This run uses the IHP SG13G2 PDK with a modified .lib file. The gates' delay, capacitance and power values were changed, so the results differ from those of the original IHP SG13G2. The other PDK files (.lef, .gds, wire RC) are unchanged.

File: src/rtl/nand_host_ctrl.sv
// NAND flash host controller: sequences command/address/data strobes for page read,
// program, block erase, read ID, read status and reset. Busy timeout enabled by NAND_TIMEOUT_EN.
module nand_host_ctrl #(
    parameter int T_WP       = 2,
    parameter int T_WH       = 2,
    parameter int T_WB       = 8,
    parameter int TMO_CYCLES = 4096
) (
    input  logic        clk,
    input  logic        rst_n,
    input  logic        cmd_valid,
    output logic        cmd_ready,
    input  logic [2:0]  cmd_op,
    input  logic [15:0] cmd_row,
    input  logic [15:0] cmd_col,
    input  logic [11:0] cmd_len,
    input  logic [7:0]  wr_data,
    input  logic        wr_valid,
    output logic        wr_ready,
    output logic [7:0]  rd_data,
    output logic        rd_valid,
    output logic        done,
    output logic        err,
    output logic        CE_n,
    output logic        CLE,
    output logic        ALE,
    output logic        WE_n,
    output logic        RE_n,
    output logic [7:0]  dio_out,
    output logic        dio_oe,
    input  logic [7:0]  dio_in,
    input  logic        R_nB
);

    typedef enum logic [3:0] {
        S_IDLE, S_CMD1, S_ADDR, S_WDATA, S_CMD2, S_WAIT_WB, S_WAIT_RDY, S_RDATA, S_DONE
    } state_t;

    localparam logic [2:0] OP_READ = 3'd0, OP_PROG = 3'd1, OP_ERASE = 3'd2,
                           OP_ID   = 3'd3, OP_STAT = 3'd4, OP_RST   = 3'd5;

    // One shared interval timer, wide enough for the longest interval it may time
    localparam int TMR_MAX0 = (T_WP > T_WH) ? T_WP : T_WH;
    localparam int TMR_MAX1 = (TMR_MAX0 > T_WB) ? TMR_MAX0 : T_WB;
    localparam int TMR_MAX  = (TMR_MAX1 > TMO_CYCLES) ? TMR_MAX1 : TMO_CYCLES;
    localparam int TMRW     = $clog2(TMR_MAX + 1);
    localparam logic [TMRW-1:0] WP_LAST = TMRW'(T_WP - 1);
    localparam logic [TMRW-1:0] WH_LAST = TMRW'(T_WH - 1);
    localparam logic [TMRW-1:0] WB_LAST = TMRW'(T_WB - 1);
`ifdef NAND_TIMEOUT_EN
    localparam logic [TMRW-1:0] TMO_LAST = TMRW'(TMO_CYCLES - 1);
`endif

    state_t            state_q, state_d;
    logic              live_q, live_d;
    logic [2:0]        op_q, op_d;
    logic [15:0]       row_q, row_d, col_q, col_d;
    logic [11:0]       len_q, len_d, cnt_q, cnt_d;
    logic [TMRW-1:0]   tmr_q, tmr_d;
    logic              hi_q, hi_d, act_q, act_d, rdy_prev_q, rdy_prev_d, err_q, err_d;
    logic [7:0]        wdat_q, wdat_d, rd_data_q, rd_data_d;
    logic              rd_valid_q, rd_valid_d;

    logic [2:0]        n_addr;
    logic [7:0]        cmd1_byte, cmd2_byte, addr_byte;
    logic [11:0]       rd_target;
    logic              run_strobe, strobe_end;

    always_comb begin
        n_addr    = 3'd0;
        cmd1_byte = 8'h00;
        cmd2_byte = 8'h00;
        rd_target = 12'd0;
        addr_byte = 8'h00;
        case (op_q)
            OP_READ:  begin n_addr = 3'd4; cmd1_byte = 8'h00; cmd2_byte = 8'h30; rd_target = len_q; end
            OP_PROG:  begin n_addr = 3'd4; cmd1_byte = 8'h80; cmd2_byte = 8'h10; end
            OP_ERASE: begin n_addr = 3'd2; cmd1_byte = 8'h60; cmd2_byte = 8'hD0; end
            OP_ID:    begin n_addr = 3'd1; cmd1_byte = 8'h90; rd_target = 12'd4; end
            OP_STAT:  begin cmd1_byte = 8'h70; rd_target = 12'd1; end
            OP_RST:   cmd1_byte = 8'hFF;
            default:  ;
        endcase
        if (op_q == OP_ERASE) begin
            addr_byte = cnt_q[0] ? row_q[15:8] : row_q[7:0];
        end else if (op_q != OP_ID) begin
            case (cnt_q[1:0])
                2'd0:    addr_byte = col_q[7:0];
                2'd1:    addr_byte = col_q[15:8];
                2'd2:    addr_byte = row_q[7:0];
                default: addr_byte = row_q[15:8];
            endcase
        end
    end

    assign strobe_end = hi_q && (tmr_q == WH_LAST);

    always_comb begin
        state_d    = state_q;
        live_d     = 1'b1;
        op_d       = op_q;
        row_d      = row_q;
        col_d      = col_q;
        len_d      = len_q;
        cnt_d      = cnt_q;
        tmr_d      = tmr_q;
        hi_d       = hi_q;
        act_d      = act_q;
        wdat_d     = wdat_q;
        rdy_prev_d = rdy_prev_q;
        err_d      = err_q;
        rd_data_d  = rd_data_q;
        rd_valid_d = 1'b0;
        run_strobe = 1'b0;
        cmd_ready  = 1'b0;
        wr_ready   = 1'b0;
        done       = 1'b0;
        err        = 1'b0;
        CLE        = 1'b0;
        ALE        = 1'b0;
        WE_n       = 1'b1;
        RE_n       = 1'b1;
        dio_oe     = 1'b0;
        dio_out    = 8'h00;

        case (state_q)
            S_IDLE: begin
                cmd_ready = live_q;
                if (cmd_valid && live_q) begin
                    op_d  = cmd_op;
                    row_d = cmd_row;
                    col_d = cmd_col;
                    len_d = cmd_len;
                    cnt_d = 12'd0;
                    tmr_d = '0;
                    hi_d  = 1'b0;
                    act_d = 1'b0;
                    err_d = (cmd_op > OP_RST);
                    state_d = (cmd_op > OP_RST) ? S_DONE : S_CMD1;
                end
            end
            S_CMD1: begin
                CLE = 1'b1; dio_oe = 1'b1; dio_out = cmd1_byte; WE_n = hi_q; run_strobe = 1'b1;
                if (strobe_end) begin
                    if (n_addr != 3'd0)      state_d = S_ADDR;
                    else if (op_q == OP_STAT) state_d = S_RDATA;
                    else                     state_d = S_WAIT_WB;
                end
            end
            S_ADDR: begin
                ALE = 1'b1; dio_oe = 1'b1; dio_out = addr_byte; WE_n = hi_q; run_strobe = 1'b1;
                if (strobe_end) begin
                    if (cnt_q == {9'd0, n_addr - 3'd1}) begin
                        cnt_d = 12'd0;
                        if (op_q == OP_ID)                         state_d = S_RDATA;
                        else if (op_q == OP_PROG && len_q != 12'd0) state_d = S_WDATA;
                        else                                       state_d = S_CMD2;
                    end else begin
                        cnt_d = cnt_q + 12'd1;
                    end
                end
            end
            S_WDATA: begin
                // A byte is taken first, then strobed out; no byte means WE_n stays high
                if (!act_q) begin
                    wr_ready = 1'b1;
                    if (wr_valid) begin
                        wdat_d = wr_data;
                        act_d  = 1'b1;
                    end
                end else begin
                    dio_oe = 1'b1; dio_out = wdat_q; WE_n = hi_q; run_strobe = 1'b1;
                    if (strobe_end) begin
                        act_d = 1'b0;
                        if (cnt_q + 12'd1 == len_q) begin
                            cnt_d   = 12'd0;
                            state_d = S_CMD2;
                        end else begin
                            cnt_d = cnt_q + 12'd1;
                        end
                    end
                end
            end
            S_CMD2: begin
                CLE = 1'b1; dio_oe = 1'b1; dio_out = cmd2_byte; WE_n = hi_q; run_strobe = 1'b1;
                if (strobe_end) state_d = S_WAIT_WB;
            end
            S_WAIT_WB: begin
                tmr_d = tmr_q + 1'b1;
                if (tmr_q == WB_LAST) begin
                    tmr_d      = '0;
                    rdy_prev_d = 1'b0;
                    state_d    = S_WAIT_RDY;
                end
            end
            S_WAIT_RDY: begin
                rdy_prev_d = R_nB;
                if (R_nB && rdy_prev_q) begin
                    tmr_d   = '0;
                    state_d = (op_q == OP_READ && len_q != 12'd0) ? S_RDATA : S_DONE;
                end
`ifdef NAND_TIMEOUT_EN
                else if (tmr_q == TMO_LAST) begin
                    tmr_d   = '0;
                    err_d   = 1'b1;
                    state_d = S_DONE;
                end else begin
                    tmr_d = tmr_q + 1'b1;
                end
`endif
            end
            S_RDATA: begin
                RE_n = hi_q; run_strobe = 1'b1;
                if (!hi_q && tmr_q == WP_LAST) begin
                    rd_data_d  = dio_in;
                    rd_valid_d = 1'b1;
                end
                if (strobe_end) begin
                    if (cnt_q + 12'd1 == rd_target) begin
                        cnt_d   = 12'd0;
                        state_d = S_DONE;
                    end else begin
                        cnt_d = cnt_q + 12'd1;
                    end
                end
            end
            S_DONE: begin
                done    = 1'b1;
                err     = err_q;
                state_d = S_IDLE;
            end
            default: state_d = S_IDLE;
        endcase

        // Strobe timing: T_WP cycles active-low, then T_WH cycles high
        if (run_strobe) begin
            if (!hi_q) begin
                if (tmr_q == WP_LAST) begin
                    hi_d  = 1'b1;
                    tmr_d = '0;
                end else begin
                    tmr_d = tmr_q + 1'b1;
                end
            end else if (strobe_end) begin
                hi_d  = 1'b0;
                tmr_d = '0;
            end else begin
                tmr_d = tmr_q + 1'b1;
            end
        end
    end

    // Error completions release the chip so an illegal op shows no pin activity
    assign CE_n     = (state_q == S_IDLE) || (state_q == S_DONE && err_q);
    assign rd_data  = rd_data_q;
    assign rd_valid = rd_valid_q;

    always_ff @(posedge clk or negedge rst_n) begin
        if (!rst_n) begin
            state_q    <= S_IDLE;
            live_q     <= 1'b0;
            op_q       <= 3'd0;
            row_q      <= 16'd0;
            col_q      <= 16'd0;
            len_q      <= 12'd0;
            cnt_q      <= 12'd0;
            tmr_q      <= '0;
            hi_q       <= 1'b0;
            act_q      <= 1'b0;
            wdat_q     <= 8'h00;
            rdy_prev_q <= 1'b0;
            err_q      <= 1'b0;
            rd_data_q  <= 8'h00;
            rd_valid_q <= 1'b0;
        end else begin
            state_q    <= state_d;
            live_q     <= live_d;
            op_q       <= op_d;
            row_q      <= row_d;
            col_q      <= col_d;
            len_q      <= len_d;
            cnt_q      <= cnt_d;
            tmr_q      <= tmr_d;
            hi_q       <= hi_d;
            act_q      <= act_d;
            wdat_q     <= wdat_d;
            rdy_prev_q <= rdy_prev_d;
            err_q      <= err_d;
            rd_data_q  <= rd_data_d;
            rd_valid_q <= rd_valid_d;
        end
    end

endmodule

File: config.mk
export PLATFORM = ihp-sg13g2
export DESIGN_NAME = nand_host_ctrl
export DESIGN_NICKNAME = d
export VERILOG_FILES = /design/src/rtl/nand_host_ctrl.sv
export SDC_FILE = /design/constraint.sdc
export NUM_CORES = 1
export LEC_CHECK = 0
export ABC_AREA = 0
export BUFFER_PORTS_ARGS = -buffer_cell sg13g2_buf_2
export CORE_ASPECT_RATIO = 1.1
export CORE_MARGIN = 30
export CORE_UTILIZATION = 40
export DETAILED_ROUTE_END_ITERATION = 10
export LIB_FILES = /design/modified/sg13g2_stdcell_typ_1p20V_25C.lib
export PLACE_DENSITY = 0.69
export SYNTH_ARGS = -nofsm -noshare
export SYNTH_HDL_FRONTEND = slang
export SYNTH_SLANG_ARGS = --single-unit
File: constraint.sdc
create_clock -name clk -period 1.9 [get_ports clk]
set_input_delay 0 -clock clk [delete_from_list [all_inputs] [get_ports clk]]
set_output_delay 0 -clock clk [all_outputs]
set_load 0.005 [all_outputs]
File: ihp-sg13g2_excerpts/config.mk
# From ihp-sg13g2/config.mk (excerpt)
# The design's config.mk overrides what is set with ?=.
export DONT_USE_CELLS += \
sg13g2_lgcp_1 \
sg13g2_sighold \
sg13g2_slgcp_1 \
sg13g2_dfrbp_2
export CORE_MARGIN ?= 17.5
export PLACE_DENSITY ?= 0.65
export MIN_ROUTING_LAYER    ?= Metal2
export MAX_ROUTING_LAYER    ?= Metal5
File: ihp-sg13g2_excerpts/tech.lef
# From ihp-sg13g2/lef/sg13g2_tech.lef (excerpt)
LAYER Metal2
  TYPE ROUTING ;
  DIRECTION VERTICAL ;
  PITCH 0.48 ;
  WIDTH 0.20 ;
END Metal2
LAYER Metal3
  TYPE ROUTING ;
  DIRECTION HORIZONTAL ;
  PITCH 0.42 ;
  WIDTH 0.20 ;
END Metal3
LAYER Metal4
  TYPE ROUTING ;
  DIRECTION VERTICAL ;
  PITCH 0.48 ;
  WIDTH 0.20 ;
END Metal4
LAYER Metal5
  TYPE ROUTING ;
  DIRECTION HORIZONTAL ;
  PITCH 0.42 ;
  WIDTH 0.20 ;
END Metal5
# From ihp-sg13g2/lef/sg13g2_stdcell.lef (excerpt)
SITE CoreSite
  CLASS CORE ;
  SIZE 0.48 BY 3.78 ;
END CoreSite
File: ihp-sg13g2_excerpts/setRC.tcl
# From ihp-sg13g2/setRC.tcl (excerpt)
# kohm/um and pF/um, for estimates until the routed wires are extracted.
set_layer_rc -layer Metal2 -resistance 2.53519E-03 -capacitance 1.69121E-04
set_layer_rc -layer Metal3 -resistance 1.54329E-03 -capacitance 1.82832E-04
set_layer_rc -layer Metal4 -resistance 6.31424E-04 -capacitance 1.66454E-04
set_layer_rc -layer Metal5 -resistance 6.84051E-04 -capacitance 8.57431E-05
set_wire_rc -signal -resistance 2.07259E-03 -capacitance 1.73072E-04
set_wire_rc -clock -resistance 2.48603E-03 -capacitance 1.44812E-04
File: ihp-sg13g2_excerpts/modified/cells.lib
/* modified .lib (not the original values) */
/* Excerpt of the modified library that the flow read. It holds, for a selection of cell families,
   the type with the most total area after synthesis of the first run. Some cells of the worst setup
   path after layout of the first run are included. Delay tables are given for some arcs of that
   path, cut to the rows and columns near its slews and loads. Where several tables fit an arc's
   edges, the slowest sets its delay; tables that set no delay on this path are left out. Further
   tables are examples, with their first few index points only. Everything else is left out. */
/* /design/modified/sg13g2_stdcell_typ_1p20V_25C.lib (modified) */
library (sg13g2_stdcell_typ_1p20V_25C) {
  delay_model : table_lookup;
  capacitive_load_unit (1,pf);
  leakage_power_unit : "1pW";
  time_unit : "1ns";
  voltage_unit : "1V";
  nom_voltage : 1.2;
  power_lut_template (POWER_7x7ds1) {
    variable_1 : input_transition_time;
    variable_2 : total_output_net_capacitance;
  }
  lu_table_template (TIMING_DELAY_7x7ds1) {
    variable_1 : input_net_transition;
    variable_2 : total_output_net_capacitance;
  }
  power_lut_template (passive_POWER_7x1ds1) {
    variable_1 : input_transition_time;
  }
  cell (sg13g2_a221oi_1) {
    area : 14.5152;
    pin (Y) {
      direction : "output";
      function : "!((A1*A2)+(B1*B2)+C1)";
      timing () {
        related_pin : "A1";
        timing_sense : negative_unate;
        timing_type : combinational;
        when : "(A2 * B1 * !B2 * !C1)";
        cell_rise (TIMING_DELAY_7x7ds1) {
          index_1 ("0.0186, 0.0966, 0.174");
          index_2 ("0.001, 0.0234");
          values ( \
            "0.114265, 0.328865", \
            "0.144597, 0.361446", \
            "0.165648, 0.386006" \
          );
        }
      }
    }
    pin (A1) {
      direction : "input";
      capacitance : 0.00216558;
    }
    pin (A2) {
      direction : "input";
      capacitance : 0.0021918;
    }
    pin (B1) {
      direction : "input";
      capacitance : 0.00213491;
    }
    pin (B2) {
      direction : "input";
      capacitance : 0.00220503;
    }
    pin (C1) {
      direction : "input";
      capacitance : 0.00208481;
    }
  }
  cell (sg13g2_a22oi_1) {
    area : 10.8486;
    cell_leakage_power : 122.201;
    pin (Y) {
      direction : "output";
      function : "!((A1*A2)+(B1*B2))";
    }
    pin (A1) {
      direction : "input";
      capacitance : 0.00226564;
    }
    pin (A2) {
      direction : "input";
      capacitance : 0.00225985;
    }
    pin (B1) {
      direction : "input";
      capacitance : 0.00221765;
    }
    pin (B2) {
      direction : "input";
      capacitance : 0.00220123;
    }
  }
  cell (sg13g2_and2_1) {
    area : 9.072;
    cell_leakage_power : 74.3094;
    pin (X) {
      direction : "output";
      function : "(A*B)";
    }
    pin (A) {
      direction : "input";
      capacitance : 0.00274596;
    }
    pin (B) {
      direction : "input";
      capacitance : 0.00273901;
    }
  }
  cell (sg13g2_and3_2) {
    area : 12.7008;
    pin (X) {
      direction : "output";
      function : "(A*B*C)";
      timing () {
        related_pin : "C";
        timing_sense : positive_unate;
        timing_type : combinational;
        cell_rise (TIMING_DELAY_7x7ds1) {
          index_1 ("0.0966, 0.174");
          index_2 ("0.001, 0.0468");
          values ( \
            "0.181389, 0.285737", \
            "0.208162, 0.313965" \
          );
        }
      }
    }
    pin (A) {
      direction : "input";
      capacitance : 0.00275882;
    }
    pin (B) {
      direction : "input";
      capacitance : 0.00272588;
    }
    pin (C) {
      direction : "input";
      capacitance : 0.00273007;
    }
  }
  cell (sg13g2_buf_1) {
    area : 7.2576;
    cell_leakage_power : 87.1504;
    pin (X) {
      direction : "output";
      function : "A";
      timing () {
        related_pin : "A";
        timing_sense : positive_unate;
        timing_type : combinational;
        cell_rise (TIMING_DELAY_7x7ds1) {
          index_1 ("0.0966, 0.174");
          index_2 ("0.001, 0.0234, 0.039");
          values ( \
            "0.058082, 0.10446, 0.135012", \
            "0.0726516, 0.119545, 0.15004" \
          );
        }
      }
    }
    pin (A) {
      direction : "input";
      capacitance : 0.00228602;
    }
  }
  cell (sg13g2_dfrbpq_1) {
    area : 48.9888;
    cell_leakage_power : 372.677;
    pin (Q) {
      direction : "output";
      function : "IQ";
      timing () {
        related_pin : "CLK";
        timing_sense : non_unate;
        timing_type : rising_edge;
        cell_rise (TIMING_DELAY_7x7ds1) {
          index_1 ("0.0186, 0.0966, 0.174");
          index_2 ("0.0234, 0.039");
          values ( \
            "0.208263, 0.24898", \
            "0.24412, 0.284946", \
            "0.268135, 0.308951" \
          );
        }
      }
    }
    pin (CLK) {
      direction : "input";
      capacitance : 0.00235423;
      internal_power () {
        rise_power (passive_POWER_7x1ds1) {
          index_1 ("0.0186, 0.0966");
          values ( \
            "0.0111573, 0.0107671" \
          );
        }
      }
    }
    pin (D) {
      direction : "input";
      capacitance : 0.00120668;
    }
    pin (RESET_B) {
      direction : "input";
      capacitance : 0.00432366;
    }
    ff (IQ,IQN) {
      clear : "RESET_B'";
      clocked_on : "CLK";
      next_state : "D";
    }
  }
  cell (sg13g2_inv_1) {
    area : 5.4432;
    cell_leakage_power : 39.062;
    pin (Y) {
      direction : "output";
      function : "!(A)";
      timing () {
        related_pin : "A";
        timing_sense : negative_unate;
        timing_type : combinational;
        cell_rise (TIMING_DELAY_7x7ds1) {
          index_1 ("0.0186, 0.0966, 0.174");
          index_2 ("0.001, 0.0234");
          values ( \
            "0.0261172, 0.107819", \
            "0.0505884, 0.161771", \
            "0.0628133, 0.204508" \
          );
        }
      }
    }
    pin (A) {
      direction : "input";
      capacitance : 0.0028101;
    }
  }
  cell (sg13g2_mux2_1) {
    area : 18.144;
    cell_leakage_power : 137.95;
    pin (X) {
      direction : "output";
      function : "(!S*A0)+(S*A1)";
      timing () {
        related_pin : "S";
        timing_sense : negative_unate;
        timing_type : combinational;
        when : "(A0 * !A1)";
        cell_rise (TIMING_DELAY_7x7ds1) {
          index_1 ("0.0966, 0.174");
          index_2 ("0.001, 0.0234");
          values ( \
            "0.156306, 0.229119", \
            "0.178052, 0.250838" \
          );
        }
      }
      internal_power () {
        related_pin : "S";
        rise_power (POWER_7x7ds1) {
          index_1 ("0.0186, 0.0966, 0.174");
          index_2 ("0.001, 0.0234");
          values ( \
            "0.0100752, 0.0104977", \
            "0.00997383, 0.0103749", \
            "0.0099392, 0.0102617" \
          );
        }
      }
    }
    pin (A0) {
      direction : "input";
      capacitance : 0.00280836;
    }
    pin (A1) {
      direction : "input";
      capacitance : 0.00291346;
    }
    pin (S) {
      direction : "input";
      capacitance : 0.00510081;
    }
  }
  cell (sg13g2_nand2_1) {
    area : 7.2576;
    cell_leakage_power : 56.0595;
    pin (Y) {
      direction : "output";
      function : "!(A*B)";
    }
    pin (A) {
      direction : "input";
      capacitance : 0.00236646;
    }
    pin (B) {
      direction : "input";
      capacitance : 0.00244206;
    }
  }
  cell (sg13g2_nand3_1) {
    area : 9.072;
    pin (Y) {
      direction : "output";
      function : "!(A*B*C)";
      timing () {
        related_pin : "A";
        timing_sense : negative_unate;
        timing_type : combinational;
        cell_fall (TIMING_DELAY_7x7ds1) {
          index_1 ("0.0186, 0.0966");
          index_2 ("0.001, 0.0234");
          values ( \
            "0.0500797, 0.205477", \
            "0.0791395, 0.247472" \
          );
        }
      }
    }
    pin (A) {
      direction : "input";
      capacitance : 0.00236141;
    }
    pin (B) {
      direction : "input";
      capacitance : 0.00246778;
    }
    pin (C) {
      direction : "input";
      capacitance : 0.00244292;
    }
  }
  cell (sg13g2_nor2_1) {
    area : 7.2576;
    cell_leakage_power : 38.974;
    pin (Y) {
      direction : "output";
      function : "!(A+B)";
      timing () {
        related_pin : "A";
        timing_sense : negative_unate;
        timing_type : combinational;
        cell_rise (TIMING_DELAY_7x7ds1) {
          index_1 ("0.0186, 0.0966");
          index_2 ("0.001, 0.0234, 0.039");
          values ( \
            "0.0339778, 0.140063, 0.212784", \
            "0.0531446, 0.165272, 0.238238" \
          );
        }
      }
    }
    pin (A) {
      direction : "input";
      capacitance : 0.00255417;
    }
    pin (B) {
      direction : "input";
      capacitance : 0.00245201;
    }
  }
  cell (sg13g2_o21ai_1) {
    area : 9.072;
    cell_leakage_power : 83.5824;
    pin (Y) {
      direction : "output";
      function : "!((A1+A2)*B1)";
      timing () {
        related_pin : "A1";
        timing_sense : negative_unate;
        timing_type : combinational;
        cell_rise (TIMING_DELAY_7x7ds1) {
          index_1 ("0.0186, 0.0966, 0.174, 0.3294");
          index_2 ("0.001, 0.0234");
          values ( \
            "0.0695152, 0.232572", \
            "0.0991622, 0.266273", \
            "0.118439, 0.295116", \
            "0.145787, 0.347902" \
          );
        }
      }
      internal_power () {
        related_pin : "B1";
        rise_power (POWER_7x7ds1) {
          index_1 ("0.0186, 0.0966, 0.174");
          index_2 ("0.001, 0.0234, 0.039");
          values ( \
            "0.00124282, 0.0016197, 0.00161411", \
            "0.00113027, 0.00144649, 0.00147509", \
            "0.00123908, 0.00134034, 0.0014404" \
          );
        }
      }
    }
    pin (A1) {
      direction : "input";
      capacitance : 0.00306811;
    }
    pin (A2) {
      direction : "input";
      capacitance : 0.00303995;
    }
    pin (B1) {
      direction : "input";
      capacitance : 0.00292076;
    }
  }
  cell (sg13g2_or2_1) {
    area : 9.072;
    cell_leakage_power : 81.5754;
    pin (X) {
      direction : "output";
      function : "(A+B)";
      timing () {
        related_pin : "A";
        timing_sense : positive_unate;
        timing_type : combinational;
        cell_rise (TIMING_DELAY_7x7ds1) {
          index_1 ("0.0186, 0.0966, 0.174");
          index_2 ("0.001, 0.0234, 0.039");
          values ( \
            "0.0636944, 0.138245, 0.187325", \
            "0.105689, 0.180832, 0.229971", \
            "0.132772, 0.208896, 0.257989" \
          );
        }
      }
    }
    pin (A) {
      direction : "input";
      capacitance : 0.00214781;
    }
    pin (B) {
      direction : "input";
      capacitance : 0.00199849;
    }
  }
  cell (sg13g2_tiehi) {
    area : 7.2576;
    cell_leakage_power : 47.6142;
    pin (L_HI) {
      direction : "output";
      function : "1";
    }
  }
  cell (sg13g2_xnor2_1) {
    area : 14.5152;
    cell_leakage_power : 163.604;
    pin (Y) {
      direction : "output";
      function : "!(A^B)";
      timing () {
        related_pin : "B";
        timing_sense : non_unate;
        timing_type : combinational;
        cell_fall (TIMING_DELAY_7x7ds1) {
          index_1 ("0.0186, 0.0966, 0.174");
          index_2 ("0.001, 0.0234");
          values ( \
            "0.0383818, 0.126083", \
            "0.0621282, 0.159682", \
            "0.0766571, 0.188307" \
          );
        }
      }
    }
    pin (A) {
      direction : "input";
      capacitance : 0.00618397;
    }
    pin (B) {
      direction : "input";
      capacitance : 0.00559714;
    }
  }
}
The following results are with the modified .lib, not the original.
# Word-level counts from Yosys, hierarchy flattened
# Cells that the tools add are included.
[op_classes]
add_sub_neg = 3
eq_ne = 35
reduce_logical = 30
mux = 74
n_bitwise = 1
order_cmp = 1
[op_table]
columns = ["op", "n"]
rows = [
  ["2-to-1 mux 12 bit", 8],
  ["2-to-1 mux 13 bit", 7],
  ["2-to-1 mux 4 bit", 14],
  ["one-hot mux 12 bit (4 select lines)", 1],
  ["one-hot mux 8 bit (3 select lines)", 2],
  ["one-hot mux 8 bit (5 select lines)", 1],
  ["one-hot mux 13 bit (3 select lines)", 1],
  ["one-hot mux 12 bit (3 select lines)", 1],
  ["2-to-1 mux 8 bit", 4],
  ["one-hot mux 4 bit (8 select lines)", 1],
  ["one-hot mux 8 bit (4 select lines)", 1],
  ["== test 12 bit", 2],
  ["inequality test 2 bit, second input constant", 12],
  ["2-to-1 mux 1 bit", 23],
  ["== test 4 x 3 -> 1 bit, second input constant", 4],
  ["adder 13 x 1 -> 13 bit, second input constant", 1],
  ["== test 13 x 1 -> 1 bit, second input constant", 1],
  ["== test 13 x 3 -> 1 bit, second input constant", 1],
  ["adder 12 x 1 -> 12 bit, second input constant", 1],
  ["== test 12 x 3 -> 1 bit", 1],
  ["AND reduction 12 bit", 1],
  ["nonzero test 12 bit", 1],
  ["one-hot mux 1 bit (2 select lines)", 5],
  ["2-to-1 mux 3 bit", 3],
  ["30 further kinds", 47],
]
[word_totals]
wordCells = 159
output_inout_bits = 27
in_bits = 68
regBits = 98

# Logic depth before layout (Yosys ltp)
# Gate-level depths: netlist of the first run.
[logic_depth]
ltp_word = 8
ltp_mapped = 13
mapped_depth_nobuf = 9

# Least setup slack after synthesis of the first run
# OpenSTA, ideal clock, no wires.
[synth_timing]
kind = "register to register"
from = "register cnt_q[6]"
to = "register state_q[1]"
path_stages_with_launch = 11
t_arrival_ns = 1.684
slack_ns = 0.104
setup_time_ns = 0.112
t_required_ns = 1.788
path_cell_list = "dfrbpq_1 > buf_16 > and4_2 > and3_1 > xnor2_1 > a221oi_1 > nand4_1 > o21ai_1 > and2_2 > nand3_1 > mux2_1"
[synth_between]
elab_chain_len = 4
elab_cells_between_ends = 8
[synth_lines]
columns = ["item", "line", "source"]
rows = [
  ["start, declared", "58", "logic [11:0] len_q, len_d, cnt_q, cnt_d;"],
  ["start signal, assigned", "282", "cnt_q <= cnt_d;"],
  ["adder 12 x 1 -> 12 bit", "175, 219", ""],
  ["== test 12 bit, on equally long branches", "219, 175", ""],
  ["inequality test 2 bit (no line)", "n/a", ""],
  ["AND reduction 12 bit (no line) *", "n/a", ""],
  ["end signal, assigned", "276", "state_q <= state_d;"],
  ["end, declared", "54", "state_t state_q, state_d;"],
]
# Mark *: on every way between the ends. The rest lies on a longest branch, timed or not.
# A chain may end at the register's enable or synchronous reset.

# Final worst setup path of the first run
[layout_timing]
from = "register cnt_q[2]"
to = "register state_q[1]"
# Same word-level chain as after synthesis.

# The excerpt's cells in the synthesized netlist of the first run
[synth_cells_by_type]
columns = ["cell_type", "n", "area_um2"]
rows = [
  ["dfrbpq_1", 98, 4800.9],
  ["mux2_1", 86, 1560.4],
  ["o21ai_1", 54, 489.9],
  ["nand2_1", 49, 355.6],
  ["buf_1", 39, 283.0],
  ["xnor2_1", 17, 246.8],
  ["and2_1", 27, 244.9],
  ["nor2_1", 33, 239.5],
  ["a22oi_1", 22, 238.7],
  ["nand3_1", 15, 136.1],
  ["a221oi_1", 8, 116.1],
  ["inv_1", 19, 103.4],
  ["or2_1", 5, 45.4],
  ["and3_2", 1, 12.7],
  ["tiehi", 1, 7.3],
  ["other types (22)", 125, 1533.2],
  ["all cells", 599, 10413.8],
]

# Cell delays on the worst setup path of the routed design of the first run
# Extracted parasitics: loads include the wires, and delays are computed at the effective capacitance, not at the whole load.
[layout_launch]
kind = "register to register"
launch_clock_arrival_ns = 0.1967
[layout_arcs]
columns = ["cell_type", "pins", "edges", "input_wire_delay_ns", "in_slew_ns", "fanout", "output_load_pF", "arc_delay_ns"]
rows = [
  ["dfrbpq_1", "CLK to Q", "rise to rise", 0.0000, 0.0186, 6, 0.0307, 0.2270],
  ["and3_2", "C to X", "rise to rise", 0.0005, 0.1224, 5, 0.0206, 0.2350],
  ["and3_1", "C to X", "rise to rise", 0.0003, 0.0775, 2, 0.0122, 0.1903],
  ["xnor2_1", "B to Y", "rise to fall", 0.0002, 0.0768, 1, 0.0063, 0.0784],
  ["a221oi_1", "A1 to Y", "fall to rise", 0.0001, 0.0561, 1, 0.0048, 0.1652],
  ["buf_1", "A to X", "rise to rise", 0.0000, 0.1379, 2, 0.0105, 0.0855],
  ["nand4_1", "B to Y", "rise to fall", 0.0002, 0.0377, 1, 0.0052, 0.1263],
  ["o21ai_1", "A1 to Y", "fall to rise", 0.0001, 0.1216, 2, 0.0102, 0.1749],
  ["and2_2", "A to X", "rise to rise", 0.0002, 0.1418, 4, 0.0162, 0.1872],
  ["nand3_1", "A to Y", "rise to fall", 0.0002, 0.0616, 2, 0.0103, 0.1335],
  ["mux2_1", "S to X", "fall to rise", 0.0001, 0.1421, 1, 0.0017, 0.1713],
]
[layout_path_end]
t_arrival_ns = 1.9731
t_required_ns = 1.9989
slack_ns = 0.0258

The following results are with the modified .lib, not the original.
==> results.json, run 1 <==
{
  "final_layout_size_suffix_gt1_frac": 0.1691,
  "die-width_um": 213.9,
  "setup.worst_path.end": "state_q[1]",
  "power.share.clock": 0.228,
  "worst_setup_path_startpoint": "cnt_q[2]",
  "layout-area-overhead-vs-synth_pct": 27.80,
  "detailedRoute.firstIterationViolations": 365,
  "syn-mean-instance-area_um2": 17.39,
  "cp.required_ns": 2.00,
  "clock-skew-final_ns": 0.01799,
  "cts.htree.levels": 4,
  "post_drt_via_cell_ratio": 6.464,
  "failed_checks": "fanout limit",
  "netlist_top_cells_area": "sg13g2_dfrbpq_1 46%, sg13g2_mux2_1 15%, sg13g2_o21ai_1 4.7%, sg13g2_nand2_1 3.4%, sg13g2_buf_1 2.7%",
  "max-clock-path-buffers": 2,
  "synth.distinct_cells": 37,
  "gpl.final_weighted_congestion": 0.5573,
  "io_buffer_count": 94,
  "globalRouteOverflowTotal": 0,
  "pre_cts_ws_ns": 0.03137,
  "number_of_global_route_vias_before_repair": 5239,
  "synth-simple-area-share": 0.1889,
  "drv_fanout": 1,
  "post_synthesis_compound_gate_area_fraction": 0.1020,
  "vias": 5275,
  "max_slew_vio_count": 0,
  "netSwitchingPower_mw": 2.379,
  "timing.hold.worst.class": "primary input to asynchronous set/reset pin",
  "fin_tns_setup_ns": 0,
  "post-synth-top-area-cell": "sg13g2_dfrbpq_1",
  "hold_viol": 0,
  "clk_transition_reported_paths_ns": 0.02,
  "well_tap_count": 0,
  "pwr-share-seq": 0.456,
  "start_util": 0.4077,
  "cp_max_fo": 6,
  "power_consumption_mw": 9.546,
  "fp-row-count": 44,
  "largest_family_of_logic_cells_by_synthesized_area": "simple AND/OR/NAND/NOR gates",
  "post-route-cell-area_mm2": 0.01331,
  "wl_per_cell_um": 29.34,
  "finalCriticalPeriod_ns": 1.874,
  "num-nets-final": 872,
  "critical_path.reg2reg.endpoint": "state_q[1]",
  "timing.final.setup_violations": 0,
  "worst_skew_pair.late_latency_ns": 0.21,
  "p_leak_nw": 696.9,
  "crit_path_start_kind": "register",
  "worst-slew-pin-transition_ns": 0.2740,
  "syn_nets": 667,
  "synth_largest_type_area_fraction": 0.4610,
  "yosys_most_used_dff": "sg13g2_dfrbpq_1",
  "detailed_place.area_mm2": 0.01132,
  "arrival_ns": 1.97,
  "worst_r2r_path_depth": 10,
  "comb_power_share": 0.315,
  "grt_first_pass_wirelength_um": 36490,
  "cts-buffers-inserted": 17,
  "final_ant_viol_nets": 0,
  "number_of_top_level_design_ports": 95,
  "ir_drop_uv": 6704,
  "cts_sinks": 98,
  "synth-xor-area-share": 0.02927,
  "max_cap_viol_count": 0,
  "synth-seq-cells": 98,
  "tritoncts_clock_tree": "built",
  "maxSlewHeadroom": 0.8907,
  "chipHeight_um": 229.2,
  "antenna_found_initial": 0,
  "post_synth_instance_area_mm2": 0.01041,
  "clk_root_buffer_cell": "sg13g2_buf_8",
  "largest_net_degree_at_the_start_of_global_routing": 17,
  "syn_inst": 599,
  "end_kind": "register",
  "run_status": "complete, but fails checks",
  "layout.cells.most_common_list": "111 x sg13g2_buf_2, 97 x sg13g2_dfrbpq_1, 86 x sg13g2_mux2_1, 70 x sg13g2_buf_1, 65 x sg13g2_dlygate4sd3_1",
  "drc": 0,
  "globalRouteTotalUtil": 0.06554,
  "wl_um": 23940,
  "layout.cells.most_common": "sg13g2_buf_2",
  "die-area_mm2": 0.04902,
  "yosys_warnings": 1,
  "fp.coreArea_mm2": 0.02555,
  "power.density_cell_area_mw_per_mm2": 717.2,
  "hpwlAfterDp_um": 18040,
  "regToRegSetupSlack_ns": 0.03,
  "n_antenna_cell": 0,
  "synth-seq-area-share": 0.4610,
  "timing_worst_setup_path_type": "register to register",
  "timing.fmax_ghz": 0.5336,
  "holdWs_ns": 0.06807,
  "fin_crit_sh": 0.9864,
  "firstDrtPassIters": 5,
  "synth.mux.area_fraction": 0.1645,
  "worst_slack_ns": 0.02585,
  "power.internal_mw": 7.166,
  "grt_setup_unrepaired": "false",
  "reg2reg_from": "cnt_q[2]",
  "p_sw_frac": 0.2492
}
-- critical path, stage by stage, from the launching register on --
cell and delay [ns]:
sg13g2_dfrbpq_1 0.23, sg13g2_and3_2 0.23, sg13g2_and3_1 0.19, sg13g2_xnor2_1 0.08, sg13g2_a221oi_1 0.17, sg13g2_buf_1 0.09
sg13g2_nand4_1 0.13, sg13g2_o21ai_1 0.17, sg13g2_and2_2 0.19, sg13g2_nand3_1 0.13, sg13g2_mux2_1 0.17
-- power by group through the flow --
stage	Combinational, mW	Clock (mW)	Sequential (mW)
6_report	3.01	2.18	4.35
4_1_cts	2.97	2.21	4.36
2_1_floorplan	2.15	0	4.19
3_3_place_gp	2.80	0	4.34
5_1_grt	3.29	2.31	4.43
3_5_place_dp	2.87	0	4.37
-- synth_stat cells, types with 2 or more instances --
master	instances
sg13g2_a21o_1	5
sg13g2_a21oi_1	17
sg13g2_a221oi_1	8
sg13g2_a22oi_1	22
sg13g2_and2_1	27
sg13g2_and3_1	3
sg13g2_and4_1	4
sg13g2_buf_1	39
sg13g2_buf_2	2
sg13g2_buf_8	4
sg13g2_dfrbpq_1	98
sg13g2_inv_1	19
sg13g2_mux2_1	86
sg13g2_mux4_1	4
sg13g2_nand2_1	49
sg13g2_nand2b_1	20
sg13g2_nand3_1	15
sg13g2_nand3b_1	3
sg13g2_nand4_1	10
sg13g2_nor2_1	33
sg13g2_nor2b_1	9
sg13g2_nor3_1	17
sg13g2_nor4_1	10
sg13g2_nor4_2	2
sg13g2_o21ai_1	54
sg13g2_or2_1	5
sg13g2_or3_1	3
sg13g2_or4_1	3
sg13g2_xnor2_1	17
sg13g2_xor2_1	4
-- how the worst min path moves through the flow --
stage                     slack [ns]      from    endpoint
after floorplan                 0.09     rst_n       act_q
after global placement          0.16      R_nB  rdy_prev_q
after detailed placement        0.17      R_nB  rdy_prev_q
after CTS                       0.04  wr_valid       act_q
after global routing            0.02     rst_n   wdat_q[7]
final                           0.07     rst_n   wdat_q[7]
-- metrics by stage --
stage          utilization  cells
6_report            0.5210    816
5_1_grt             0.5210    816
4_1_cts             0.5182    809
3_5_place_dp        0.4430    714
3_3_place_gp        0.4430    714
2_1_floorplan            -    599
-- state kept, by name, indices dropped and copies added, names as in the netlist, 4 cells and up --
name,count
len_q,12
wdat_q,8
rd_data,8
col_q,16
tmr_q,13
row_q,16
cnt_q,12
state_q,4
-- layer usage --
| layer | part of all wire | GRT usage | wire length [um] |
|---|---|---|---|
| Metal5 | 0 | 0 | 0 |
| Metal4 | 0.047 | 0.001529 | 1124 |
| Metal3 | 0.42 | 0.09767 | 10000 |
| Metal2 | 0.54 | 0.1711 | 12810 |
-- what timing repair did --
| action | CTS | global route |
|---|---|---|
| hold endpoints to repair | 64 | 1 |
| endpoints found under the setup margin | 0 | 17 |
| gates resized for setup | 0 | 4 |
| hold buffers | 64 | 1 |
| setup buffers | 0 | 6 |
-- cell type report --
class                           instances  area [um^2]
Timing Repair Buffer                  233         2464
Multi-Input combinational cell        434         5057
Clock buffer                           31        876.4
Inverter                               19        103.4
Tie cell                                1        7.258
Fill cell                            1370        12240
Sequential cell                        98         4803
-- cells by family (layout without fill, tap and decap cells) --
kind of cell | count (synthesis) | in the layout
xor gates and xnor gates | 21 | 21
AOI/OAI and AO/OA | 106 | 106
muxes | 90 | 90
other | 1 | 1
and+or+nand+nor | 217 | 217
DFF | 98 | 98
buffers and inverters | 66 | 283
Power figures use the tool's default switching activity.
==> run 2: changes to the inputs <==
CORE_MARGIN = 25   (was 30)
CTS_CLUSTER_SIZE = 6   (was default)
The following results are with the modified .lib, not the original.
==> run 2 against run 1 <==
The flow still finishes with violations (fanout limit). Fmax rose by 5.0%. Count of clock-buffer cells in the layout is the same. Utilization rose by 0.23 points. Critical endpoint unchanged. Highest routed layer unchanged.
==> results.json, run 2 (synthesis results as in run 1) <==
{
  "hpwlAfterDp_um": 17280,
  "globalRouteOverflowTotal": 0,
  "well_tap_count": 0,
  "fp-row-count": 44,
  "largest_net_degree_at_the_start_of_global_routing": 17,
  "ir_drop_uv": 10700,
  "maxSlewHeadroom": 0.8657,
  "timing.hold.worst.class": "primary input to register",
  "num-nets-final": 874,
  "io_buffer_count": 94,
  "antenna_found_initial": 0,
  "final_util": 0.5234,
  "max-clock-path-buffers": 2,
  "drv_fanout": 1,
  "arrival_ns": 1.87,
  "route.metal3.wl_um": 9503,
  "dp.cells": 718,
  "layout.cells.most_common_list": "111 x sg13g2_buf_2, 95 x sg13g2_dfrbpq_1, 86 x sg13g2_mux2_1, 73 x sg13g2_buf_1, 65 x sg13g2_dlygate4sd3_1",
  "worst_setup_path_startpoint": "cnt_q[3]",
  "wl_um": 22810,
  "failed_checks": "fanout limit",
  "number_of_global_route_vias_before_repair": 5219,
  "crit_path_start_kind": "register",
  "max_cap_viol_count": 0,
  "detailedRoute.firstIterationViolations": 228,
  "p_leak_nw": 693.5,
  "vias": 5154,
  "final_ant_viol_nets": 0,
  "cts_sinks": 98,
  "cp.required_ns": 1.99,
  "number_of_top_level_design_ports": 95,
  "fin_tns_setup_ns": 0,
  "chipHeight_um": 219.2,
  "layout.area.seq_mm2": 0.004806,
  "run_status": "complete, but fails checks",
  "finish.cell_count_without_fillers": 818,
  "holdWs_ns": 0.04506,
  "reg2reg_from": "cnt_q[3]",
  "max_slew_vio_count": 0,
  "top_regs": "col_q (16), row_q (16), tmr_q (13)",
  "die-area_mm2": 0.04469,
  "cts-buffers-inserted": 17,
  "n_fill_cell": 1356,
  "start_util": 0.4089,
  "final_layout_size_suffix_gt1_frac": 0.1699,
  "gpl.final_weighted_congestion": 0.5624,
  "power.density_cell_area_mw_per_mm2": 714.4,
  "wl_per_cell_um": 27.89,
  "timing.fmax_ghz": 0.5601,
  "cp_max_fo": 8,
  "firstDrtPassIters": 5,
  "layout.cells.most_common": "sg13g2_buf_2",
  "end_kind": "register",
  "grt_first_pass_wirelength_um": 35430,
  "fp.coreArea_mm2": 0.02547,
  "drc": 0,
  "metal4RoutedLength_um": 973,
  "fin_crit_sh": 0.9398,
  "timing_worst_setup_path_type": "register to register",
  "worst-slew-pin-transition_ns": 0.3368,
  "clock-skew-final_ns": 0.01325,
  "finalCriticalPeriod_ns": 1.786,
  "worst_hold_startpoint": "wr_valid",
  "layout-area-overhead-vs-synth_pct": 27.98,
  "hold_viol": 0,
  "clk_root_buffer_cell": "sg13g2_buf_8",
  "worst_skew_pair.late_latency_ns": 0.21,
  "cts.htree.levels": 4,
  "post_drt_via_cell_ratio": 6.301,
  "clk_transition_reported_paths_ns": 0.02,
  "total_area_of_multi_input_combinational_cells_mm2": 0.005064,
  "detail_route.wirelength.metal2_um": 12340,
  "n_antenna_cell": 0,
  "globalRouteTotalUtil": 0.06873,
  "timing.final.setup_violations": 0,
  "tritoncts_clock_tree": "built",
  "die-width_um": 203.9
}
-- run 2: cell types whose count changed in the layout (fill, tap and decap cells not counted), sizes merged --
cell  previous run  this run
buf            199       201
-- run 2: metal layers --
| metal | vias to the layer above | global-route usage | share of wire |
|---|---|---|---|
| Metal4 | 0 | 0 | 0.043 |
| Metal1 | 2623 | - | - |
| Metal3 | 161 | 0.1029 | 0.42 |
| Metal5 | - | 0 | 0 |
| Metal2 | 2370 | 0.1806 | 0.54 |
-- run 2: timing repair --
item                                    4_1_cts  5_1_grt
hold buffers                                 65        0
setup buffers                                 0        4
gates resized for setup                       0        7
hold endpoints to repair                     68        0
endpoints found under the setup margin        0       11
-- run 2: stage by stage --
stage          setup WS [ns]  power (mW)  cell area (um^2)
3_3_place_gp          0.1221       7.131             11330
4_1_cts              0.05974       9.515             13270
6_report              0.1144       9.522             13330
2_1_floorplan         0.1043       6.338             10410
5_1_grt             -0.02034       10.00             13330
3_5_place_dp         0.07245       7.210             11330
-- run 2: final timing paths --
check | to | slack, ns | depth (start not counted)
worst min register to register | err_q | 0.28 | 2
worst max register to register | state_q[1] | 0.11 | 10
min in group asynchronous | col_q[3] | 0.22 | 2
worst min-delay path | act_q | 0.05 | 3
max in group asynchronous | cnt_q[11] | 1.10 | 6
worst max-delay path | state_q[1] | 0.11 | 10
-- run 2: area by class of cell --
class	instances	share of cell area
tie cells	1	0.0005445
flip-flops and latches	98	0.3606
inverters	19	0.007759
clock buffers	31	0.06575
multi-input cells	434	0.3799
repair buffers	235	0.1854
-- run 2: where the power goes --
group          total [mW]  switching [mW]  internal, mW
sequential           4.38           0.427          3.95
combinational        2.97            1.31          1.67
clock                2.17           0.611          1.56
-- run 2: critical path, stage by stage (launching register included) --
cell             delay [ns]
sg13g2_dfrbpq_2        0.20
sg13g2_and4_2          0.26
sg13g2_and3_1          0.18
sg13g2_xnor2_1         0.07
sg13g2_a221oi_1        0.19
sg13g2_nand4_1         0.18
sg13g2_o21ai_1         0.15
sg13g2_and2_2          0.16
sg13g2_nand3_1         0.09
sg13g2_buf_2           0.07
sg13g2_mux2_1          0.13
==> run 3: changes to the inputs <==
==> constraint.sdc (replaced) <==
create_clock -name clk -period 1.9 [get_ports clk]
set_input_delay 0.095 -clock clk [delete_from_list [all_inputs] [get_ports clk]]
set_output_delay 0.095 -clock clk [all_outputs]
set_load 0.005 [all_outputs]
The following results are with the modified .lib, not the original.
==> run 3 against run 2 <==
The run still ends with fanout limit unresolved. Clock skew up 0.0054 ns. Non-clock buffer count down 58. Combinational power down 3%. Critical path depth down 1. Sequential share of layout area up 2.9 points. Sequential cell count unchanged. Global-route usage down 0.50 points. Final area down 7.4%. Largest power group unchanged. Highest routed layer unchanged.
==> results.json, run 3 (synthesis results as in run 1) <==
{
  "wl_per_cell_um": 28.22,
  "top_regs": "col_q (16), row_q (16), tmr_q (13)",
  "fin_crit_sh": 0.9654,
  "cp_max_fo": 6,
  "critPathSlowestCell": "sg13g2_and3_2",
  "n_fill_cell": 1487,
  "critical-path-top-delay-family": "simple AND/OR/NAND/NOR gates",
  "cts-buffers-inserted": 17,
  "io_buffer_count": 94,
  "comb_power_share": 0.305,
  "chipHeight_um": 219.2,
  "finalCriticalPeriod_ns": 1.834,
  "timing.hold.worst.class": "primary input to register",
  "n_antenna_cell": 0,
  "fp.coreArea_mm2": 0.02547,
  "final_ant_viol_nets": 0,
  "timing.final.setup_violations": 0,
  "cts_sinks": 98,
  "wl_um": 21450,
  "fp-row-count": 44,
  "layout.cells.most_common": "sg13g2_buf_2",
  "power_consumption_mw": 9.409,
  "clk_transition_reported_paths_ns": 0.02,
  "max_cap_viol_count": 0,
  "layout-area-overhead-vs-synth_pct": 18.52,
  "cts.htree.levels": 4,
  "vias": 4909,
  "number_of_global_route_vias_before_repair": 4932,
  "drv_fanout": 1,
  "netSwitchingPower_mw": 2.312,
  "tritoncts_clock_tree": "built",
  "p_sw_frac": 0.2458,
  "clock-skew-final_ns": 0.01865,
  "globalRouteTotalUtil": 0.06373,
  "number_of_top_level_design_ports": 95,
  "end_kind": "register",
  "path_cells": "and3_2 -> and3_1 -> xnor2_1 -> a221oi_1 -> nand4_1 -> o21ai_1 -> and2_2 -> nand3_1 -> mux2_1",
  "worst_skew_pair.late_latency_ns": 0.21,
  "fin_tns_setup_ns": 0,
  "max_slew_vio_count": 0,
  "p_leak_nw": 716.9,
  "crit_path_start_kind": "register",
  "post_drt_via_cell_ratio": 6.459,
  "timing.critical_path.buf_inv": 0,
  "pwr-share-seq": 0.464,
  "failed_checks": "fanout limit",
  "drc": 0,
  "timing.fmax_ghz": 0.5452,
  "hpwlAfterDp_um": 17290,
  "ir_drop_uv": 11470,
  "hold_viol": 0,
  "globalRouteOverflowTotal": 0,
  "gpl.final_weighted_congestion": 0.5609,
  "grt_first_pass_wirelength_um": 32800,
  "final_layout_size_suffix_gt1_frac": 0.1816,
  "die-width_um": 203.9,
  "clk_root_buffer_cell": "sg13g2_buf_8",
  "firstDrtPassIters": 5,
  "run_status": "complete, but fails checks",
  "critPathMaxStageDelay_ns": 0.23,
  "start_util": 0.4089,
  "timing_worst_setup_path_type": "register to register",
  "max-clock-path-buffers": 2,
  "power.share.clock": 0.230,
  "num-nets-final": 816,
  "well_tap_count": 0,
  "detailed_place.area_mm2": 0.01134,
  "arrival_ns": 1.91,
  "cp.required_ns": 1.98,
  "maxSlewHeadroom": 0.8876,
  "die-area_mm2": 0.04469,
  "antenna_found_initial": 0,
  "power.density_cell_area_mw_per_mm2": 762.3,
  "worst-slew-pin-transition_ns": 0.2819,
  "power.internal_mw": 7.096,
  "layout.cells.most_common_list": "112 x sg13g2_buf_2, 96 x sg13g2_dfrbpq_1, 86 x sg13g2_mux2_1, 75 x sg13g2_buf_1, 54 x sg13g2_o21ai_1",
  "detailedRoute.firstIterationViolations": 280,
  "largest_net_degree_at_the_start_of_global_routing": 17,
  "post-route-cell-area_mm2": 0.01234
}
-- run 3: cell types whose count changed in the layout (fill, tap and decap cells not counted) --
cell | previous run | this run
sg13g2_buf_1 | 73 | 75
sg13g2_dfrbpq_2 | 3 | 2
sg13g2_buf_2 | 111 | 112
sg13g2_dlygate4sd3_1 | 65 | 4
sg13g2_nor4_2 | 3 | 2
sg13g2_dfrbpq_1 | 95 | 96
sg13g2_nor4_1 | 9 | 10
-- run 3: worst register-to-register path, delay by kind of cell, from the launching register on --
family          cells  stage delay, ns
mux                 1            0.18
compound gates      2            0.37
simple gates        5            0.90
xor+xnor            1            0.07
flops               1            0.22
-- run 3: stage by stage --
step           hold WS (ns)  setup WS [ns]  utilization  cells
6_report            0.06168        0.06567       0.4847    760
5_1_grt            0.001037       -0.03055       0.4847    760
4_1_cts             0.02554        0.03055       0.4798    750
3_5_place_dp         0.2464        0.05634       0.4454    719
3_3_place_gp         0.2452         0.1235       0.4454    719
2_1_floorplan        0.1862         0.1043            -    599
-- run 3: worst paths after layout --
kind | startpoint | end | slack, ns | cells past startpoint
setup / recovery | cnt_q[2] | state_q[1] | 0.07 | 9
setup reg to reg | cnt_q[2] | state_q[1] | 0.07 | 9
hold reg to reg | err_q | err_q | 0.29 | 2
min in group asynchronous | rst_n | wdat_q[1] | 0.07 | 1
max in group asynchronous | rst_n | row_q[15] | 1.25 | 5
hold / removal | cmd_col[14] | col_q[14] | 0.06 | 2
-- run 3: repair_timing --
action | CTS | global route
hold buffers | 0 | 4
hold endpoints to repair | 0 | 4
gates resized for setup | 0 | 5
setup buffers | 0 | 6
setup endpoints to repair | 0 | 14
-- run 3: routing by layer --
metal | global-route usage | routed length (um)
Metal5 | 0 | 0
Metal4 | 0 | 820
Metal3 | 0.1032 | 9417
Metal2 | 0.1575 | 11210
-- run 3: final cells by class --
type	instances	area, um^2	area share
repair buffers	177	1499	0.1214
multi-input cells	434	5053	0.4094
flip-flops and latches	98	4805	0.3892
clock buffers	31	876.4	0.07100
inverters	19	103.4	0.008379
tie cells	1	7.258	0.0005880
-- run 3: power groups by stage --
stage,clock [mW],sequential [mW],combinational [mW]
2_1_floorplan,0,4.19,2.15
3_3_place_gp,0,4.36,2.79
3_5_place_dp,0,4.38,2.84
4_1_cts,2.21,4.37,2.86
5_1_grt,2.30,4.44,3.15
6_report,2.17,4.37,2.87
